Note: the PDK is modified. The flow below ran on ASAP7 with modified .lib files, in which the cells' delays, pin capacitances and power were randomly rescaled. The results are therefore not those of the original ASAP7. The other PDK files (.lef, .gds, wire RC) are unchanged.

==> config.mk <==
export PLATFORM = asap7
export DESIGN_NAME = mem_responder_flat
export DESIGN_NICKNAME = d
export VERILOG_FILES = /design/src/rtl/mem_responder_if.sv /design/src/rtl/mem_responder.sv /design/src/flat_wrapper.sv
export SDC_FILE = /design/constraint.sdc
export NUM_CORES = 2
export LEC_CHECK = 0
export ABC_CLOCK_PERIOD_IN_PS = 970
export BUFFER_PORTS_ARGS = -buffer_cell BUFx4_ASAP7_75t_R
export CAP_MARGIN = 20
export CORE_MARGIN = 1.2
export CORE_UTILIZATION = 60
export CORNER = WC
export DETAILED_ROUTE_END_ITERATION = 6
export GPL_ROUTABILITY_DRIVEN = 1
export GPL_TIMING_DRIVEN = 0
export PLACE_DENSITY = 0.85
export SKIP_CTS_REPAIR_TIMING = 1
export SLEW_MARGIN = 20
export SYNTH_ARGS = -nofsm -noshare
export SYNTH_HDL_FRONTEND = slang
export SYNTH_SLANG_ARGS = --single-unit
export WC_NLDM_LIB_FILES = /design/modified/asap7sc7p5t_AO_RVT_SS_nldm_211120.lib /design/modified/asap7sc7p5t_INVBUF_RVT_SS_nldm_220122.lib /design/modified/asap7sc7p5t_OA_RVT_SS_nldm_211120.lib /design/modified/asap7sc7p5t_SIMPLE_RVT_SS_nldm_211120.lib /design/modified/asap7sc7p5t_SEQ_RVT_SS_nldm_220123.lib
==> constraint.sdc <==
# times in ps, capacitances in fF
create_clock -name clk -period 970 [get_ports clk]
set_input_delay 291 -clock clk [delete_from_list [all_inputs] [get_ports clk]]
set_output_delay 291 -clock clk [all_outputs]
set_load 0.5 [all_outputs]
==> src/rtl/mem_responder_if.sv <==
// Request/response handshake bundle between an initiator and mem_responder.
interface mem_responder_if;
    logic        req_valid;
    logic        req_ready;
    logic        req_write;
    logic [31:0] req_addr;
    logic [31:0] req_wdata;
    logic [3:0]  req_be;
    logic        rsp_valid;
    logic        rsp_ready;
    logic [31:0] rsp_rdata;
    logic        rsp_err;

    modport master (
        output req_valid, req_write, req_addr, req_wdata, req_be, rsp_ready,
        input  req_ready, rsp_valid, rsp_rdata, rsp_err
    );

    modport slave (
        input  req_valid, req_write, req_addr, req_wdata, req_be, rsp_ready,
        output req_ready, rsp_valid, rsp_rdata, rsp_err
    );
endinterface

==> src/rtl/mem_responder.sv <==
// Single-outstanding word memory responder with fixed response latency,
// byte-enabled stores and misaligned/out-of-range error reporting.
module mem_responder #(
    parameter int unsigned DEPTH   = 64,
    parameter int unsigned LATENCY = 2
) (
    input  logic           clk,
    input  logic           rst_n,
    mem_responder_if.slave bus
);
    localparam int unsigned AW      = $clog2(DEPTH);
    localparam logic [3:0]  LAT_M1  = 4'(LATENCY - 1);
    localparam bit          LAT_ONE = (LATENCY == 1);

    typedef enum logic [1:0] {
        ST_IDLE = 2'd0,
        ST_WAIT = 2'd1,
        ST_RESP = 2'd2
    } state_t;

    state_t        state_r;
    state_t        state_nxt_s;
    logic [3:0]    cnt_r;
    logic [3:0]    cnt_nxt_s;
    logic          enter_resp_s;
    logic          accept_s;

    logic          wr_r;
    logic [31:0]   addr_r;
    logic [31:0]   wdata_r;
    logic [3:0]    be_r;

    logic          acc_write_s;
    logic [31:0]   acc_addr_s;
    logic [31:0]   acc_wdata_s;
    logic [3:0]    acc_be_s;
    logic          acc_err_s;
    logic [AW-1:0] acc_idx_s;
    logic          mem_we_s;

    logic [31:0]   rdata_r;
    logic          err_r;
    logic [31:0]   mem [DEPTH];

    function automatic logic addr_err(input logic [31:0] a);
        return (a[1:0] != 2'b00) || (a[31:2] >= 30'(DEPTH));
    endfunction

    function automatic logic [31:0] merge_bytes(input logic [31:0] old_word,
                                                input logic [31:0] new_word,
                                                input logic [3:0]  be);
        logic [31:0] res;
        res = old_word;
        for (int i = 0; i < 4; i++) begin
            if (be[i]) begin
                res[8*i +: 8] = new_word[8*i +: 8];
            end else begin
                res[8*i +: 8] = old_word[8*i +: 8];
            end
        end
        return res;
    endfunction

    assign accept_s = (state_r == ST_IDLE) && bus.req_valid;

    // State and latency counter register.
    always_ff @(posedge clk or negedge rst_n) begin
        if (!rst_n) begin
            state_r <= ST_IDLE;
            cnt_r   <= 4'd0;
        end else begin
            state_r <= state_nxt_s;
            cnt_r   <= cnt_nxt_s;
        end
    end

    // Next-state logic; enter_resp_s marks the edge where memory is accessed.
    always_comb begin
        state_nxt_s  = state_r;
        cnt_nxt_s    = cnt_r;
        enter_resp_s = 1'b0;
        case (state_r)
            ST_IDLE: begin
                if (bus.req_valid) begin
                    if (LAT_ONE) begin
                        state_nxt_s  = ST_RESP;
                        cnt_nxt_s    = 4'd0;
                        enter_resp_s = 1'b1;
                    end else begin
                        state_nxt_s  = ST_WAIT;
                        cnt_nxt_s    = LAT_M1;
                    end
                end else begin
                    state_nxt_s = ST_IDLE;
                end
            end
            ST_WAIT: begin
                if (cnt_r == 4'd1) begin
                    state_nxt_s  = ST_RESP;
                    cnt_nxt_s    = 4'd0;
                    enter_resp_s = 1'b1;
                end else begin
                    cnt_nxt_s    = cnt_r - 4'd1;
                end
            end
            ST_RESP: begin
                if (bus.rsp_ready) begin
                    state_nxt_s = ST_IDLE;
                end else begin
                    state_nxt_s = ST_RESP;
                end
            end
            default: begin
                state_nxt_s = ST_IDLE;
                cnt_nxt_s   = 4'd0;
            end
        endcase
    end

    // Request capture on acceptance; later input changes are ignored.
    always_ff @(posedge clk or negedge rst_n) begin
        if (!rst_n) begin
            wr_r    <= 1'b0;
            addr_r  <= 32'd0;
            wdata_r <= 32'd0;
            be_r    <= 4'd0;
        end else if (accept_s) begin
            wr_r    <= bus.req_write;
            addr_r  <= bus.req_addr;
            wdata_r <= bus.req_wdata;
            be_r    <= bus.req_be;
        end
    end

    // With LATENCY=1 the access happens on the accepting edge, so use live inputs.
    always_comb begin
        if (state_r == ST_IDLE) begin
            acc_write_s = bus.req_write;
            acc_addr_s  = bus.req_addr;
            acc_wdata_s = bus.req_wdata;
            acc_be_s    = bus.req_be;
        end else begin
            acc_write_s = wr_r;
            acc_addr_s  = addr_r;
            acc_wdata_s = wdata_r;
            acc_be_s    = be_r;
        end
    end

    assign acc_err_s = addr_err(acc_addr_s);
    assign acc_idx_s = acc_addr_s[AW+1:2];
    assign mem_we_s  = enter_resp_s && acc_write_s && !acc_err_s;

    // Storage array; deliberately not reset so contents survive rst_n.
    always_ff @(posedge clk) begin
        if (mem_we_s) begin
            mem[acc_idx_s] <= merge_bytes(mem[acc_idx_s], acc_wdata_s, acc_be_s);
        end
    end

    // Response data/error registers, loaded once on entry to RESP and held.
    always_ff @(posedge clk or negedge rst_n) begin
        if (!rst_n) begin
            rdata_r <= 32'd0;
            err_r   <= 1'b0;
        end else if (enter_resp_s) begin
            rdata_r <= (acc_write_s || acc_err_s) ? 32'd0 : mem[acc_idx_s];
            err_r   <= acc_err_s;
        end
    end

    assign bus.req_ready = (state_r == ST_IDLE);
    assign bus.rsp_valid = (state_r == ST_RESP);
    assign bus.rsp_rdata = rdata_r;
    assign bus.rsp_err   = err_r;
endmodule

==> src/flat_wrapper.sv <==
// flat-port wrapper written by rule: the top's interface ports become plain ports
module mem_responder_flat 
#(
    parameter int unsigned DEPTH   = 64,
    parameter int unsigned LATENCY = 2
)
  (clk, rst_n, bus_req_valid, bus_req_write, bus_req_addr, bus_req_wdata, bus_req_be, bus_rsp_ready, bus_req_ready, bus_rsp_valid, bus_rsp_rdata, bus_rsp_err);
  mem_responder_if bus_i ();
  input  logic clk;
  input  logic rst_n;
  input wire logic [$bits(bus_i.req_valid)-1:0] bus_req_valid;
  input wire logic [$bits(bus_i.req_write)-1:0] bus_req_write;
  input wire logic [$bits(bus_i.req_addr)-1:0] bus_req_addr;
  input wire logic [$bits(bus_i.req_wdata)-1:0] bus_req_wdata;
  input wire logic [$bits(bus_i.req_be)-1:0] bus_req_be;
  input wire logic [$bits(bus_i.rsp_ready)-1:0] bus_rsp_ready;
  output wire logic [$bits(bus_i.req_ready)-1:0] bus_req_ready;
  output wire logic [$bits(bus_i.rsp_valid)-1:0] bus_rsp_valid;
  output wire logic [$bits(bus_i.rsp_rdata)-1:0] bus_rsp_rdata;
  output wire logic [$bits(bus_i.rsp_err)-1:0] bus_rsp_err;
  assign bus_i.req_valid = bus_req_valid;
  assign bus_i.req_write = bus_req_write;
  assign bus_i.req_addr = bus_req_addr;
  assign bus_i.req_wdata = bus_req_wdata;
  assign bus_i.req_be = bus_req_be;
  assign bus_i.rsp_ready = bus_rsp_ready;
  assign bus_req_ready = bus_i.req_ready;
  assign bus_rsp_valid = bus_i.rsp_valid;
  assign bus_rsp_rdata = bus_i.rsp_rdata;
  assign bus_rsp_err = bus_i.rsp_err;
  mem_responder #(.DEPTH(DEPTH), .LATENCY(LATENCY)) u_core (.clk(clk), .rst_n(rst_n), .bus(bus_i));
endmodule
==> asap7_excerpts/config.mk <==
# Some lines of asap7/config.mk
# The design's config.mk overrides what is set with ?=.
export DONT_USE_CELLS          = *x1p*_ASAP7* *xp*_ASAP7*
export DONT_USE_CELLS          += SDF* ICG*
export MIN_ROUTING_LAYER       ?= M2
export MIN_CLK_ROUTING_LAYER   ?= M4
export MAX_ROUTING_LAYER       ?= M7
==> asap7_excerpts/tech.lef <==
# Some lines of asap7/lef/asap7_tech_1x_201209.lef
LAYER M1
  TYPE ROUTING ;
  DIRECTION VERTICAL ;
  PITCH 0.036 ;
  WIDTH 0.018 ;
END M1
LAYER M2
  TYPE ROUTING ;
  DIRECTION HORIZONTAL ;
  WIDTH 0.018 ;
  PITCH 0.045 0.036 ;
END M2
LAYER M3
  TYPE ROUTING ;
  DIRECTION VERTICAL ;
  PITCH 0.036 ;
  WIDTH 0.018 ;
END M3
LAYER M4
  TYPE ROUTING ;
  DIRECTION HORIZONTAL ;
  PITCH 0.048 ;
  WIDTH 0.024 ;
END M4
LAYER M5
  TYPE ROUTING ;
  DIRECTION VERTICAL ;
  PITCH 0.048 ;
  WIDTH 0.024 ;
END M5
LAYER M6
  TYPE ROUTING ;
  DIRECTION HORIZONTAL ;
  PITCH 0.064 ;
  WIDTH 0.032 ;
END M6
LAYER M7
  TYPE ROUTING ;
  DIRECTION VERTICAL ;
  PITCH 0.064 ;
  WIDTH 0.032 ;
  TYPE ROUTING ;
  DIRECTION VERTICAL ;
END M7
# Some lines of asap7/lef/asap7sc7p5t_28_R_1x_220121a.lef
SITE asap7sc7p5t
  CLASS CORE ;
  SIZE 0.054 BY 0.270 ;
END asap7sc7p5t
==> asap7_excerpts/setRC.tcl <==
# Some lines of asap7/setRC.tcl
# kohm/um and fF/um, for estimates until the routed wires are extracted.
set_layer_rc -layer M2 -resistance 4.62311E-02 -capacitance 1.84542E-01
set_layer_rc -layer M3 -resistance 3.63251E-02 -capacitance 1.53955E-01
set_layer_rc -layer M4 -resistance 2.03083E-02 -capacitance 1.89434E-01
set_layer_rc -layer M5 -resistance 1.93005E-02 -capacitance 1.71593E-01
set_layer_rc -layer M6 -resistance 1.18619E-02 -capacitance 1.76146E-01
set_layer_rc -layer M7 -resistance 1.25311E-02 -capacitance 1.47030E-01
set_wire_rc -signal -resistance 3.23151E-02 -capacitance 1.73323E-01
set_wire_rc -clock -resistance 5.13971E-02 -capacitance 1.44549E-01
==> asap7_excerpts/modified/cells.lib <==
/* modified .lib (not the original values) */
/* An excerpt, not the whole library; the values are the modified ones that the flow read. It holds,
   for a selection of cell families, the type with the most total area after synthesis. It also
   covers part of the worst setup path after layout. Delay tables are given for some arcs of that
   path, cut to the rows and columns near its slews and loads. Of an arc's conditions, only those
   that set its delay on the path are kept. The other tables are samples, cut to their first index
   points. Units and nominal conditions, the same in each file, are given once. Everything else is
   left out. */
/* /design/modified/asap7sc7p5t_AO_RVT_SS_nldm_211120.lib (modified) */
library (asap7sc7p5t_AO_RVT_SS_nldm_211120) {
  delay_model : table_lookup;
  capacitive_load_unit (1,ff);
  leakage_power_unit : "1pW";
  time_unit : "1ps";
  voltage_unit : "1V";
  nom_voltage : 0.63;
  lu_table_template (delay_template_7x7_x1) {
    variable_1 : input_net_transition;
    variable_2 : total_output_net_capacitance;
  }
  cell (AO21x1_ASAP7_75t_R) {
    area : 0.08748;
    leakage_power () {
      value : 2792.25;
    }
    pin (Y) {
      direction : output;
      function : "(A1 * A2) + (B)";
      max_capacitance : 46.08;
    }
    pin (A1) {
      direction : input;
      capacitance : 0.529941;
    }
    pin (A2) {
      direction : input;
      capacitance : 0.5441;
    }
    pin (B) {
      direction : input;
      capacitance : 0.545015;
    }
  }
  cell (AOI211x1_ASAP7_75t_R) {
    area : 0.17496;
    pin (Y) {
      direction : output;
      function : "(!A1 * !B * !C) + (!A2 * !B * !C)";
      max_capacitance : 46.08;
      timing () {
        related_pin : "C";
        timing_sense : negative_unate;
        timing_type : combinational;
        when : "(!A1 * A2 * !B)";
        cell_rise (delay_template_7x7_x1) {
          index_1 ("20, 40, 80");
          index_2 ("1.44, 2.88, 5.76");
          values ( \
            "21.588, 31.8302, 52.181", \
            "25.7575, 36.0229, 56.1727", \
            "32.1349, 44.0345, 64.7552" \
          );
        }
      }
    }
    pin (A1) {
      direction : input;
      capacitance : 0.783553;
    }
    pin (A2) {
      direction : input;
      capacitance : 0.868148;
    }
    pin (B) {
      direction : input;
      capacitance : 0.844719;
    }
    pin (C) {
      direction : input;
      capacitance : 0.931541;
    }
  }
}
/* /design/modified/asap7sc7p5t_INVBUF_RVT_SS_nldm_220122.lib (modified) */
library (asap7sc7p5t_INVBUF_RVT_SS_nldm_211120) {
  lu_table_template (delay_template_7x7_x1) {
    variable_1 : input_net_transition;
    variable_2 : total_output_net_capacitance;
  }
  cell (BUFx2_ASAP7_75t_R) {
    area : 0.0729;
    leakage_power () {
      value : 2791.13;
    }
    pin (Y) {
      direction : output;
      function : "A";
      max_capacitance : 92.16;
    }
    pin (A) {
      direction : input;
      capacitance : 0.49637;
    }
  }
  cell (BUFx6f_ASAP7_75t_R) {
    area : 0.1458;
    pin (Y) {
      direction : output;
      function : "A";
      max_capacitance : 184.32;
      timing () {
        related_pin : "A";
        timing_sense : positive_unate;
        timing_type : combinational;
        cell_rise (delay_template_7x7_x1) {
          index_1 ("20, 40");
          index_2 ("11.52, 23.04");
          values ( \
            "46.7329, 62.9929", \
            "55.2591, 71.5076" \
          );
        }
      }
    }
    pin (A) {
      direction : input;
      capacitance : 1.09686;
    }
  }
  cell (INVx1_ASAP7_75t_R) {
    area : 0.04374;
    leakage_power () {
      value : 1124.38;
    }
    pin (Y) {
      direction : output;
      function : "!A";
      max_capacitance : 46.08;
    }
    pin (A) {
      direction : input;
      capacitance : 0.665581;
    }
  }
  cell (INVx3_ASAP7_75t_R) {
    area : 0.0729;
    pin (Y) {
      direction : output;
      function : "!A";
      max_capacitance : 92.16;
      timing () {
        related_pin : "A";
        timing_sense : negative_unate;
        timing_type : combinational;
        cell_rise (delay_template_7x7_x1) {
          index_1 ("20, 40");
          index_2 ("2.88, 5.76");
          values ( \
            "17.9837, 24.6902", \
            "24.0014, 32.7732" \
          );
        }
      }
    }
    pin (A) {
      direction : input;
      capacitance : 1.8885;
    }
  }
}
/* /design/modified/asap7sc7p5t_OA_RVT_SS_nldm_211120.lib (modified) */
library (asap7sc7p5t_OA_RVT_SS_nldm_211120) {
  lu_table_template (delay_template_7x7_x1) {
    variable_1 : input_net_transition;
    variable_2 : total_output_net_capacitance;
  }
  power_lut_template (power_template_7x7_x1) {
    variable_1 : input_transition_time;
    variable_2 : total_output_net_capacitance;
  }
  cell (OA21x2_ASAP7_75t_R) {
    area : 0.10206;
    pin (Y) {
      direction : output;
      function : "(A1 * B) + (A2 * B)";
      max_capacitance : 92.16;
      timing () {
        related_pin : "B";
        timing_sense : positive_unate;
        timing_type : combinational;
        when : "(A1 * !A2)";
        cell_rise (delay_template_7x7_x1) {
          index_1 ("20, 40");
          index_2 ("1.44, 2.88");
          values ( \
            "33.8285, 39.3905", \
            "38.58, 44.1388" \
          );
        }
      }
    }
    pin (A1) {
      direction : input;
      capacitance : 0.579696;
    }
    pin (A2) {
      direction : input;
      capacitance : 0.613504;
    }
    pin (B) {
      direction : input;
      capacitance : 0.600717;
    }
  }
  cell (OAI22x1_ASAP7_75t_R) {
    area : 0.1458;
    leakage_power () {
      value : 5035.08;
    }
    pin (Y) {
      direction : output;
      function : "(!A1 * !A2) + (!B1 * !B2)";
      max_capacitance : 46.08;
      internal_power () {
        related_pin : "B2";
        when : "(!A1 * A2 * !B1)";
        rise_power (power_template_7x7_x1) {
          index_1 ("5, 10");
          index_2 ("0.72, 1.44, 2.88");
          values ( \
            "0.154125, 0.154613, 0.155048", \
            "0.152246, 0.152495, 0.153554" \
          );
        }
      }
    }
    pin (A1) {
      direction : input;
      capacitance : 1.1146;
    }
    pin (A2) {
      direction : input;
      capacitance : 1.27101;
    }
    pin (B1) {
      direction : input;
      capacitance : 1.0172;
    }
    pin (B2) {
      direction : input;
      capacitance : 1.17347;
    }
  }
}
/* /design/modified/asap7sc7p5t_SIMPLE_RVT_SS_nldm_211120.lib (modified) */
library (asap7sc7p5t_SIMPLE_RVT_SS_nldm_211120) {
  lu_table_template (delay_template_7x7_x1) {
    variable_1 : input_net_transition;
    variable_2 : total_output_net_capacitance;
  }
  power_lut_template (power_template_7x7_x1) {
    variable_1 : input_transition_time;
    variable_2 : total_output_net_capacitance;
  }
  cell (AND2x2_ASAP7_75t_R) {
    area : 0.08748;
    leakage_power () {
      value : 5781.66;
    }
    pin (Y) {
      direction : output;
      function : "(A * B)";
      max_capacitance : 92.16;
    }
    pin (A) {
      direction : input;
      capacitance : 0.425121;
    }
    pin (B) {
      direction : input;
      capacitance : 0.465869;
    }
  }
  cell (AND4x1_ASAP7_75t_R) {
    area : 0.10206;
    pin (Y) {
      direction : output;
      function : "(A * B * C * D)";
      max_capacitance : 46.08;
      timing () {
        related_pin : "A";
        timing_sense : positive_unate;
        timing_type : combinational;
        cell_rise (delay_template_7x7_x1) {
          index_1 ("20, 40, 80, 160");
          index_2 ("1.44, 2.88");
          values ( \
            "39.2521, 48.0422", \
            "43.8384, 52.541", \
            "51.795, 60.7079", \
            "63.2391, 72.2742" \
          );
        }
      }
    }
    pin (A) {
      direction : input;
      capacitance : 0.525408;
    }
    pin (B) {
      direction : input;
      capacitance : 0.485394;
    }
    pin (C) {
      direction : input;
      capacitance : 0.481944;
    }
    pin (D) {
      direction : input;
      capacitance : 0.500157;
    }
  }
  cell (NAND2x1_ASAP7_75t_R) {
    area : 0.08748;
    leakage_power () {
      value : 1591.04;
    }
    pin (Y) {
      direction : output;
      function : "(!A) + (!B)";
      max_capacitance : 46.08;
      internal_power () {
        related_pin : "B";
        rise_power (power_template_7x7_x1) {
          index_1 ("5, 10");
          index_2 ("0.72, 1.44");
          values ( \
            "0.0882554, 0.0910159", \
            "0.0846307, 0.0880872" \
          );
        }
      }
    }
    pin (A) {
      direction : input;
      capacitance : 0.971144;
    }
    pin (B) {
      direction : input;
      capacitance : 0.970666;
    }
  }
  cell (NAND2x2_ASAP7_75t_R) {
    area : 0.1458;
    pin (Y) {
      direction : output;
      function : "(!A) + (!B)";
      max_capacitance : 92.16;
      timing () {
        related_pin : "B";
        timing_sense : negative_unate;
        timing_type : combinational;
        cell_fall (delay_template_7x7_x1) {
          index_1 ("40, 80");
          index_2 ("2.88, 5.76");
          values ( \
            "21.0327, 28.284", \
            "27.4141, 37.3342" \
          );
        }
      }
    }
    pin (A) {
      direction : input;
      capacitance : 1.88078;
    }
    pin (B) {
      direction : input;
      capacitance : 2.0065;
    }
  }
  cell (NOR2x1_ASAP7_75t_R) {
    area : 0.08748;
    leakage_power () {
      value : 2082.9;
    }
    pin (Y) {
      direction : output;
      function : "(!A * !B)";
      max_capacitance : 46.08;
      timing () {
        related_pin : "A";
        timing_sense : negative_unate;
        timing_type : combinational;
        cell_fall (delay_template_7x7_x1) {
          index_1 ("80, 160, 320");
          index_2 ("0.72, 1.44, 2.88, 5.76");
          values ( \
            "42.0312, 50.1561, 63.4632, 84.5235", \
            "58.4607, 69.6712, 88.3883, 116.968", \
            "82.5185, 97.6789, 123.118, 162.779" \
          );
        }
      }
    }
    pin (A) {
      direction : input;
      capacitance : 1.09064;
    }
    pin (B) {
      direction : input;
      capacitance : 1.10856;
    }
  }
  cell (OR3x1_ASAP7_75t_R) {
    area : 0.08748;
    leakage_power () {
      value : 1838.66;
    }
    pin (Y) {
      direction : output;
      function : "(A) + (B) + (C)";
      max_capacitance : 46.08;
      timing () {
        related_pin : "A";
        timing_sense : positive_unate;
        timing_type : combinational;
        cell_rise (delay_template_7x7_x1) {
          index_1 ("5, 10");
          index_2 ("0.72, 1.44");
          values ( \
            "13.6681, 17.1307", \
            "14.9072, 18.3868" \
          );
        }
      }
    }
    pin (A) {
      direction : input;
      capacitance : 0.455819;
    }
    pin (B) {
      direction : input;
      capacitance : 0.424049;
    }
    pin (C) {
      direction : input;
      capacitance : 0.424482;
    }
  }
  cell (TIEHIx1_ASAP7_75t_R) {
    area : 0.04374;
    leakage_power () {
      value : 2.5166;
    }
    pin (H) {
      direction : output;
      function : "1";
    }
  }
  cell (XNOR2x2_ASAP7_75t_R) {
    area : 0.16038;
    leakage_power () {
      value : 7478.31;
    }
    pin (Y) {
      direction : output;
      function : "(A * B) + (!A * !B)";
      max_capacitance : 92.16;
      timing () {
        related_pin : "A";
        timing_sense : positive_unate;
        timing_type : combinational;
        when : "B";
        cell_rise (delay_template_7x7_x1) {
          index_1 ("5, 10");
          index_2 ("1.44, 2.88, 5.76");
          values ( \
            "23.5249, 27.8664, 35.3678", \
            "24.5012, 28.8443, 36.3464" \
          );
        }
      }
    }
    pin (A) {
      direction : input;
      capacitance : 0.884147;
    }
    pin (B) {
      direction : input;
      capacitance : 0.841615;
    }
  }
}
/* /design/modified/asap7sc7p5t_SEQ_RVT_SS_nldm_220123.lib (modified) */
library (asap7sc7p5t_SEQ_RVT_SS_nldm_220123) {
  lu_table_template (delay_template_7x7) {
    variable_1 : input_net_transition;
    variable_2 : total_output_net_capacitance;
  }
  power_lut_template (passive_power_template_7x1) {
    variable_1 : input_transition_time;
  }
  cell (DFFASRHQNx1_ASAP7_75t_R) {
    area : 0.37908;
    pin (QN) {
      direction : output;
      function : "IQN";
      max_capacitance : 46.08;
      timing () {
        related_pin : "CLK";
        timing_sense : non_unate;
        timing_type : rising_edge;
        cell_rise (delay_template_7x7) {
          index_1 ("20, 40, 80");
          index_2 ("0.72, 1.44");
          values ( \
            "72.8743, 80.2122", \
            "79.1225, 86.4419", \
            "88.9317, 96.2514" \
          );
        }
      }
    }
    pin (CLK) {
      direction : input;
      capacitance : 0.342846;
    }
    pin (D) {
      direction : input;
      capacitance : 0.416971;
    }
    pin (RESETN) {
      direction : input;
      capacitance : 0.55618;
    }
    pin (SETN) {
      direction : input;
      capacitance : 0.810864;
    }
    ff (IQN,IQNN) {
      clear : "!SETN";
      clocked_on : "CLK";
      next_state : "!D";
      preset : "!RESETN";
    }
  }
  cell (DFFHQNx1_ASAP7_75t_R) {
    area : 0.2916;
    leakage_power () {
      value : 4659.4;
    }
    pin (QN) {
      direction : output;
      function : "IQN";
      max_capacitance : 46.08;
    }
    pin (CLK) {
      direction : input;
      capacitance : 0.352844;
      internal_power () {
        when : "(!D * !QN)";
        fall_power (passive_power_template_7x1) {
          index_1 ("5, 10, 20");
          values ( \
            "0.275294, 0.274011, 0.271512" \
          );
        }
      }
    }
    pin (D) {
      direction : input;
      capacitance : 0.414534;
    }
    ff (IQN,IQNN) {
      clocked_on : "CLK";
      next_state : "!D";
    }
  }
}
Results with the modified .lib:
; ---- After elaboration in Yosys (flattened, before gate mapping)
; Memories as Yosys holds them, arrays and structs flattened.
; Cells that the tools add are included.
[op_classes]
addsub = 1
mul = 0
n_div = 0
magnitude_cmp = 1
eq_ne = 5
shift = 0
n_mux = 24
bitwise = 1
n_reduce_logical = 9
[ops]
columns = cell, count
row1 = $mux W32, 3
row2 = $mux W8, 8
row3 = $ge A30 B7 Y1 const B, 1
row4 = $mux W4, 3
row5 = $pmux W4 S3, 1
row6 = $mux W1, 6
row7 = $pmux W2 S3, 1
row8 = $eq A4 B1 Y1 const B, 1
row9 = $mux W2, 2
row10 = $sub A4 B1 Y4 const B, 1
row11 = $logic_and A1 B1 Y1, 3
row12 = $eq A2 B1 Y1 const B, 1
row13 = $eq A2 B2 Y1 const B, 1
row14 = $logic_not A2 Y1, 1
row15 = $logic_or A1 B1 Y1, 2
row16 = $ne A2 B1 Y1 const B, 1
row17 = $ne A2 B2 Y1 const B, 1
row18 = $reduce_and A2 Y1, 1
row19 = $reduce_bool A2 Y1, 1
row20 = $logic_not A1 Y1, 1
row21 = $not A1 Y1, 1
[word_totals]
reg_bits = 108
latch_bits = 0
ram_bits = 2048
rom_bits = 0
inputBits = 73
out_inout_bits = 35
elab_cells = 50
n_memories = 1
[mem_list]
columns = name, words, word_bits, rd, rd_ports_with_merged_regs, wr, line_no
row1 = u_core.mem, 64, 32, 1, 0, 1, mem_responder.sv:43  ; logic [31:0] mem [DEPTH];

; ---- Logic depth before layout (Yosys ltp)
[depth]
depth_word = 8
mapped_depth = 17
ltp_nobuf = 10

; ---- Worst setup path after synthesis
; No wires, ideal clock.
[synth_timing]
kind = input -> register
startpoint = input port bus_req_addr[2]
endpoint = memory u_core.mem[14][10]
setup_ps = 25.5
t_arrival_ps = 891.5
required_time_ps = 944.5
setup_slack_ps = 52.9
cell_stages = 14
n_path_buf = 6
cell_sequence = BUFx2 -> AND4x1 -> AOI21x1 -> BUFx2 -> BUFx3 -> BUFx3 -> BUFx4f -> OA22x2 -> AO21x1 -> AO21x1 -> AND3x1 -> AOI21x1 -> BUFx4f -> OA21x2
[synth_via]
elab_chain_cells = 7
elab_cells_between_ends = 10
cone_classes = 1 x order compare / 5 x mux / 3 x reduce/logical / 1 x memory
[synth_lines]
columns = item, line_no
row1 = start: declaration, flat_wrapper.sv:13  ; input wire logic [$bits(bus_i.req_addr)-1:0] bus_req_addr;
row2 = $mux W32 (*), mem_responder.sv:137  ; if (state_r == ST_IDLE) begin
row3 = $ge A30 B7 Y1, mem_responder.sv:46  ; return (a[1:0] != 2'b00) || (a[31:2] >= 30'(DEPTH));
row4 = $logic_or A1 B1 Y1, mem_responder.sv:46
row5 = $logic_not A1 Y1, mem_responder.sv:152  ; assign mem_we_s = enter_resp_s && acc_write_s && !acc_err_s;
row6 = $logic_and A1 B1 Y1, mem_responder.sv:152
row7 = $mux W1, mem_responder.sv:156  ; if (mem_we_s) begin
row8 = $mux W1 (implied by the code), mem_responder.sv:157  ; mem[acc_idx_s] <= merge_bytes(mem[acc_idx_s], acc_wdata_s, acc_be_s);
row9 = end: declaration, mem_responder.sv:43
; Every way passes the cells marked *; elsewhere a longest branch is shown, timed or not. The select of a mux whose other input is x is not followed.

; ---- Worst setup path in the final report
[layout_timing]
startpoint = register u_core.state_r[1]
endpoint = memory u_core.mem[28][18]
[layout_via]
elab_chain_cells = 8
elab_cells_between_ends = 18
cone_classes = 1 x order compare / 1 x eq/ne / 9 x mux / 6 x reduce/logical / 1 x memory
[layout_lines]
columns = item, line_no
row1 = start: declaration, mem_responder.sv:21  ; state_t state_r;
row2 = start signal: assignment, mem_responder.sv:72  ; state_r <= state_nxt_s;
row3 = $logic_not A2 Y1, mem_responder.sv:137
row4 = $mux W32, mem_responder.sv:137
row5 = $ge A30 B7 Y1 / $reduce_bool A2 Y1 (equally long branches), mem_responder.sv:46
row6 = $logic_or A1 B1 Y1, mem_responder.sv:46
row7 = $logic_not A1 Y1, mem_responder.sv:152
row8 = $logic_and A1 B1 Y1, mem_responder.sv:152
row9 = $mux W1, mem_responder.sv:156
row10 = $mux W1 (implied by the code), mem_responder.sv:157
; Several ways; a longest one is shown, not always the timed one. The select of a mux whose other input is x is not followed.

; ---- The excerpt's cells in the synthesized netlist
[synth_cell_usage]
columns = cell_type, count, total_area_um2
row1 = DFFHQNx1, 2048, 597.197
row2 = OAI22x1, 836, 121.889
row3 = NAND2x1, 1303, 113.986
row4 = AO21x1, 932, 81.531
row5 = BUFx2, 860, 62.694
row6 = OA21x2, 557, 56.847
row7 = AND2x2, 637, 55.725
row8 = NOR2x1, 587, 51.351
row9 = DFFASRHQNx1, 108, 40.941
row10 = INVx1, 604, 26.419
row11 = OR3x1, 131, 11.460
row12 = BUFx6f, 76, 11.081
row13 = AND4x1, 32, 3.266
row14 = AOI211x1, 9, 1.575
row15 = NAND2x2, 2, 0.292
row16 = XNOR2x2, 1, 0.160
row17 = INVx3, 1, 0.073
row18 = TIEHIx1, 1, 0.044
row19 = types not in the excerpt (31), 2104, 271.013
row20 = total, 10829, 1507.543

; ---- Slew, load and delay along the final worst setup path
; Extracted parasitics: loads include the wires, and delays are computed at the effective capacitance, not at the whole load.
[layout_launch]
kind = register -> register
launch_clock_arrival_ps = 211.5
[layout_arcs]
columns = cell_type, arc, edge_in_out, input_wire_delay_ps, input_transition_ps, load_fF, arc_delay_ps, out_arrival_ps
row1 = DFFASRHQNx1, CLK->QN, rise->rise, 0.0, 29.2, 1.22, 80.8, 292.4
row2 = BUFx6f, A->Y, rise->rise, 0.1, 33.9, 14.52, 53.3, 345.8
row3 = NAND2x2, B->Y, rise->fall, 8.6, 61.8, 5.15, 31.1, 385.5
row4 = INVx3, A->Y, fall->rise, 0.5, 38.0, 4.13, 27.0, 413.0
row5 = BUFx4f, A->Y, rise->rise, 0.2, 32.9, 12.13, 59.9, 473.2
row6 = OAI21x1, A2->Y, rise->fall, 6.8, 69.7, 4.36, 41.1, 521.1
row7 = BUFx3, A->Y, fall->fall, 1.0, 54.5, 11.94, 76.8, 598.8
row8 = NAND2x1, A->Y, fall->rise, 2.4, 64.0, 14.29, 109.8, 711.1
row9 = BUFx4f, A->Y, rise->rise, 10.0, 212.8, 27.27, 131.1, 852.2
row10 = NOR2x1, A->Y, rise->fall, 8.2, 146.1, 1.82, 70.9, 931.4
row11 = AOI211x1, C->Y, fall->rise, 0.3, 71.4, 3.71, 47.8, 979.4
row12 = AND4x1, A->Y, rise->rise, 1.4, 79.8, 2.06, 55.5, 1036.3
row13 = OA21x2, B->Y, rise->rise, 0.2, 34.7, 1.33, 36.9, 1073.3
row14 = BUFx10, A->Y, rise->rise, 0.1, 18.8, 25.84, 58.6, 1132.0
row15 = BUFx12f, A->Y, rise->rise, 5.9, 65.8, 19.59, 58.0, 1195.9
row16 = OAI22x1, B2->Y, rise->fall, 8.8, 52.0, 0.65, 21.4, 1226.1
[layout_capture]
t_arrival_ps = 1226.2
required_time_ps = 1157.8
setup_slack_ps = -68.4

Results with the modified .lib:
==> out/metrics.yaml <==
run_status:
  status: "complete, but fails checks"
  violations: "setup timing"
cells_and_area:
  fin_area_um2: 1610
  n_antenna_cell: 0
  area_growth_syn_to_layout_pct: 6.98
  regArea_um2: 638
  fillers: 11604
  final_util_pct: 64.5
  nets: 11290
  drive_above_1_share_pct: 32.4
  multi_input_area_um2: 737
place:
  port_buffers: 105
  hpwl_um: 53100
  gp_congestion: 0.854
  dpl_cell_area_um2: 1550
  pre_cts_ws_ps: -339
timing:
  hold_viol: 0
  relSlewSlack_pct: 4.33
  setup_violations: 1842
  finalWorstSetupSlack_ps: -68.4
  rsz0062_at_grt: "yes"
  worstMarginPinSlew_ps: 306
  skew_ps: 27.1
  fin_crit_sh_pct: 107
  min_period_ps: 1038
  fmax_ghz: 0.963
  final_max_slew_viol_count: 0
routing:
  totalWireLength_um: 74600
  vias: 136660
  wl_m3_um: 28200
  final_antenna_net_count: 0
  viasPerCell: 11.5
  m4_length_um: 18400
  drc: 0
  initialDrtViolationCount: 5362
  wirelength_m2_um: 14600
  wl_per_cell_um: 6.29
  dr.pass1.iters: 7
floorplan:
  dieWidth_um: 52.5
  fp.dieArea_um2: 2760
  fp.dieH_um: 52.5
  ioPinCount: 108
  start_util_pct: 60.3
  coreArea_um2: 2500
  rows: 185
critical_path:
  timing.rr.end: "u_core.mem[28][18]$_DFFE_PP_"
  cp-start-kind: "register"
  cp.arrival_ps: 1226
  reg2reg_slack_ps: -68
  cp.required_ps: 1158
  critPathMaxFanout: 11
  ff2ff_path_depth: 15
  end_kind: "register"
  r2r-start: "u_core.state_r[1]$_DFFE_PN0P_"
  criticalPathCategory: "reg2reg"
synthesis:
  netlist_area_um2: 1510
  syn_avg_cell_area_um2: 0.139
  synthCells: 10829
  post-synth-top-count-cell: "DFFHQNx1"
  synth_area_leaders: "DFFHQNx1, OAI22x1, NAND2x1"
  ys.flop_type: "DFFHQNx1"
  yosysSeqAreaShare_pct: 42.3
  synth-seq-cells: 2156
  async_flop_share_pct: 5.01
  yosys.area.top_type_share_pct: 39.6
  yosysTopAreaCell: "DFFHQNx1"
  ys_top_cells_by_count: "DFFHQNx1, NAND2x1, AO21x1, BUFx2, OAI22x1"
  ys_warn_count: 1
  netlist-cell-type-count: 49
pwr:
  power_density_nw_per_um2: 5760
  peakVddDrop_mv: 4.38
  p_int_w: 0.00359
  power_leakage_nw: 36400
  clkPwrFrac_pct: 15.9
  seq_power_share_pct: 14.6
  netSwitchingPower_w: 0.00566
  combPwrFrac_pct: 69.5
  switching_share_pct: 61.0
clock_tree:
  clock-root-buffer: "BUFx16f"
  cts_tree: "done"
  clockBufferDepth: 3
  cts_max_level: 3
  numCtsBuffers: 109
  clk_pin_slew_ps: 31
  clk_latency_ps: 214
  clock-sinks: 2156
grt:
  grt_pass1_vias: 106788
  grt-ovfl-total: 0
  track_usage_pct: 30.6
  grt_pass1_wl_um: 92800
  grt_max_degree: 51
flow_run:
  drv_cap: 0
hold_path:
  min-delay-path-class: "reg2reg"
  whs_endpoint: "u_core.mem[20][2]$_DFFE_PP_"
  worstHoldPathCells: 1
  hold_path_startpoint: "u_core.mem[20][2]$_DFFE_PP_"
==> cells by family (layout without fill, tap and decap cells) <==
family / after synthesis / in the layout / share of synthesized area [%]
AO/OA/AOI/OAI: 3853 / 3854 / 31.6
buffers and inverters: 1873 / 2245 / 8.77
XOR/XNOR: 2 / 2 / 0.0213
AND/OR/NAND/NOR: 2944 / 2945 / 17.2
flip-flops: 2156 / 2156 / 42.3
other: 1 / 108 / 0.00290
==> worst max-delay path by stage <==
| stage | from | slack (ps) | end | depth (start not counted) |
|---|---|---|---|---|
| CTS | u_core.state_r[1]$_DFFE_PN0P_ | -143 | u_core.mem[29][27]$_DFFE_PP_ | 12 |
| detailed placement | bus_req_addr[4] | -339 | u_core.mem[33][27]$_DFFE_PP_ | 12 |
| global route | u_core.state_r[1]$_DFFE_PN0P_ | -22 | u_core.mem[31][18]$_DFFE_PP_ | 15 |
| global placement | bus_req_addr[3] | -348 | u_core.mem[33][27]$_DFFE_PP_ | 13 |
| finish | u_core.state_r[1]$_DFFE_PN0P_ | -68 | u_core.mem[28][18]$_DFFE_PP_ | 15 |
| floorplan | bus_req_addr[2] | 53 | u_core.mem[14][10]$_DFFE_PP_ | 14 |
==> registers in the layout, indices dropped and copies added (netlist names), 2 cells and up <==
register and cells:
u_core.mem 2048, u_core.cnt_r 4, u_core.bus.rsp_rdata 32, u_core.state_r 2, u_core.be_r 4, u_core.wdata_r 32, u_core.addr_r 32
==> power by group through the flow <==
stage	clock, W	combinational, W	sequential (W)
after floorplan	0	0.00358	0.00139
after global placement	0	0.00569	0.00140
after detailed placement	0	0.00578	0.00140
after CTS	0.00142	0.00580	0.00135
after global routing	0.00148	0.00610	0.00135
final	0.00148	0.00646	0.00135
==> through the flow <==
stage | TNS, ps | std cells | total power (W) | hold slack (ps)
final | -53175 | 11867 | 0.00929 | 69.3
after global routing | -708 | 11867 | 0.00894 | 71.1
after CTS | -82535 | 11846 | 0.00857 | 69.7
after detailed placement | -464238 | 11642 | 0.00718 | 69.4
after global placement | -484728 | 11598 | 0.00709 | 68.3
after floorplan | 0 | 10936 | 0.00496 | 66.4
==> cell usage in the layout, fill, tap and decap left out, types with 19 or more instances in the layout <==
cell type    synthesis  layout
DFFHQNx1          2048    2048
NAND2x1           1303    1301
AO22x1             521     521
OR4x1               19      19
AND2x2             637     637
NOR2x1             587     587
BUFx3              278     327
OAI22x1            836     836
BUFx2              860     749
BUFx6f              76     165
OA33x2              37      37
OA21x2             557     557
AND3x1             136     135
DFFASRHQNx1        108     108
OA22x2             181     181
AND4x1              32      31
AO21x1             932     932
AO33x2              42      42
AO221x1             65      65
TIEHIx1              1     108
INVx1              604     620
OR3x1              131     131
OA211x2            210     210
BUFx4f              44     101
OR2x2               61      61
BUFx4                0     104
OAI21x1             22      23
AOI21x1             40      40
AOI22x1             38      38
OA222x2            279     279
BUFx24               0     105
AO32x1              53      53
==> area by class of cell <==
| cell class | count | share of cell area, % |
|---|---|---|
| clock inverter | 50 | 0.230 |
| clock buffer | 154 | 3.38 |
| timing repair buffer | 172 | 1.27 |
| tap | 557 | 1.01 |
| tie | 108 | 0.293 |
| multi-input combinational | 6801 | 45.7 |
| sequential | 2156 | 39.6 |
| inverter | 605 | 1.64 |
| buffer | 1264 | 6.87 |
==> layer usage <==
| metal | global-route usage (%) | share of wire [%] | up-vias |
|---|---|---|---|
| M1 | - | - | 38827 |
| M2 | 49.5 | 20 | 68098 |
| M3 | 50.2 | 38 | 21297 |
| M4 | 26.9 | 25 | 6584 |
| M5 | 24.4 | 14 | 1574 |
| M6 | 4.36 | 3.2 | 280 |
| M7 | 2.00 | 1.1 | - |
==> critical path: stages (launching register included) <==
cell and delay [ps]:
DFFASRHQNx1 81, BUFx6f 53, NAND2x2 31, INVx3 27, BUFx4f 60, OAI21x1 41
BUFx3 77, NAND2x1 110, BUFx4f 131, NOR2x1 71, AOI211x1 48, AND4x1 56
OA21x2 37, BUFx10 59, BUFx12f 58, OAI22x1 21
(Power assumes the default switching activity.)
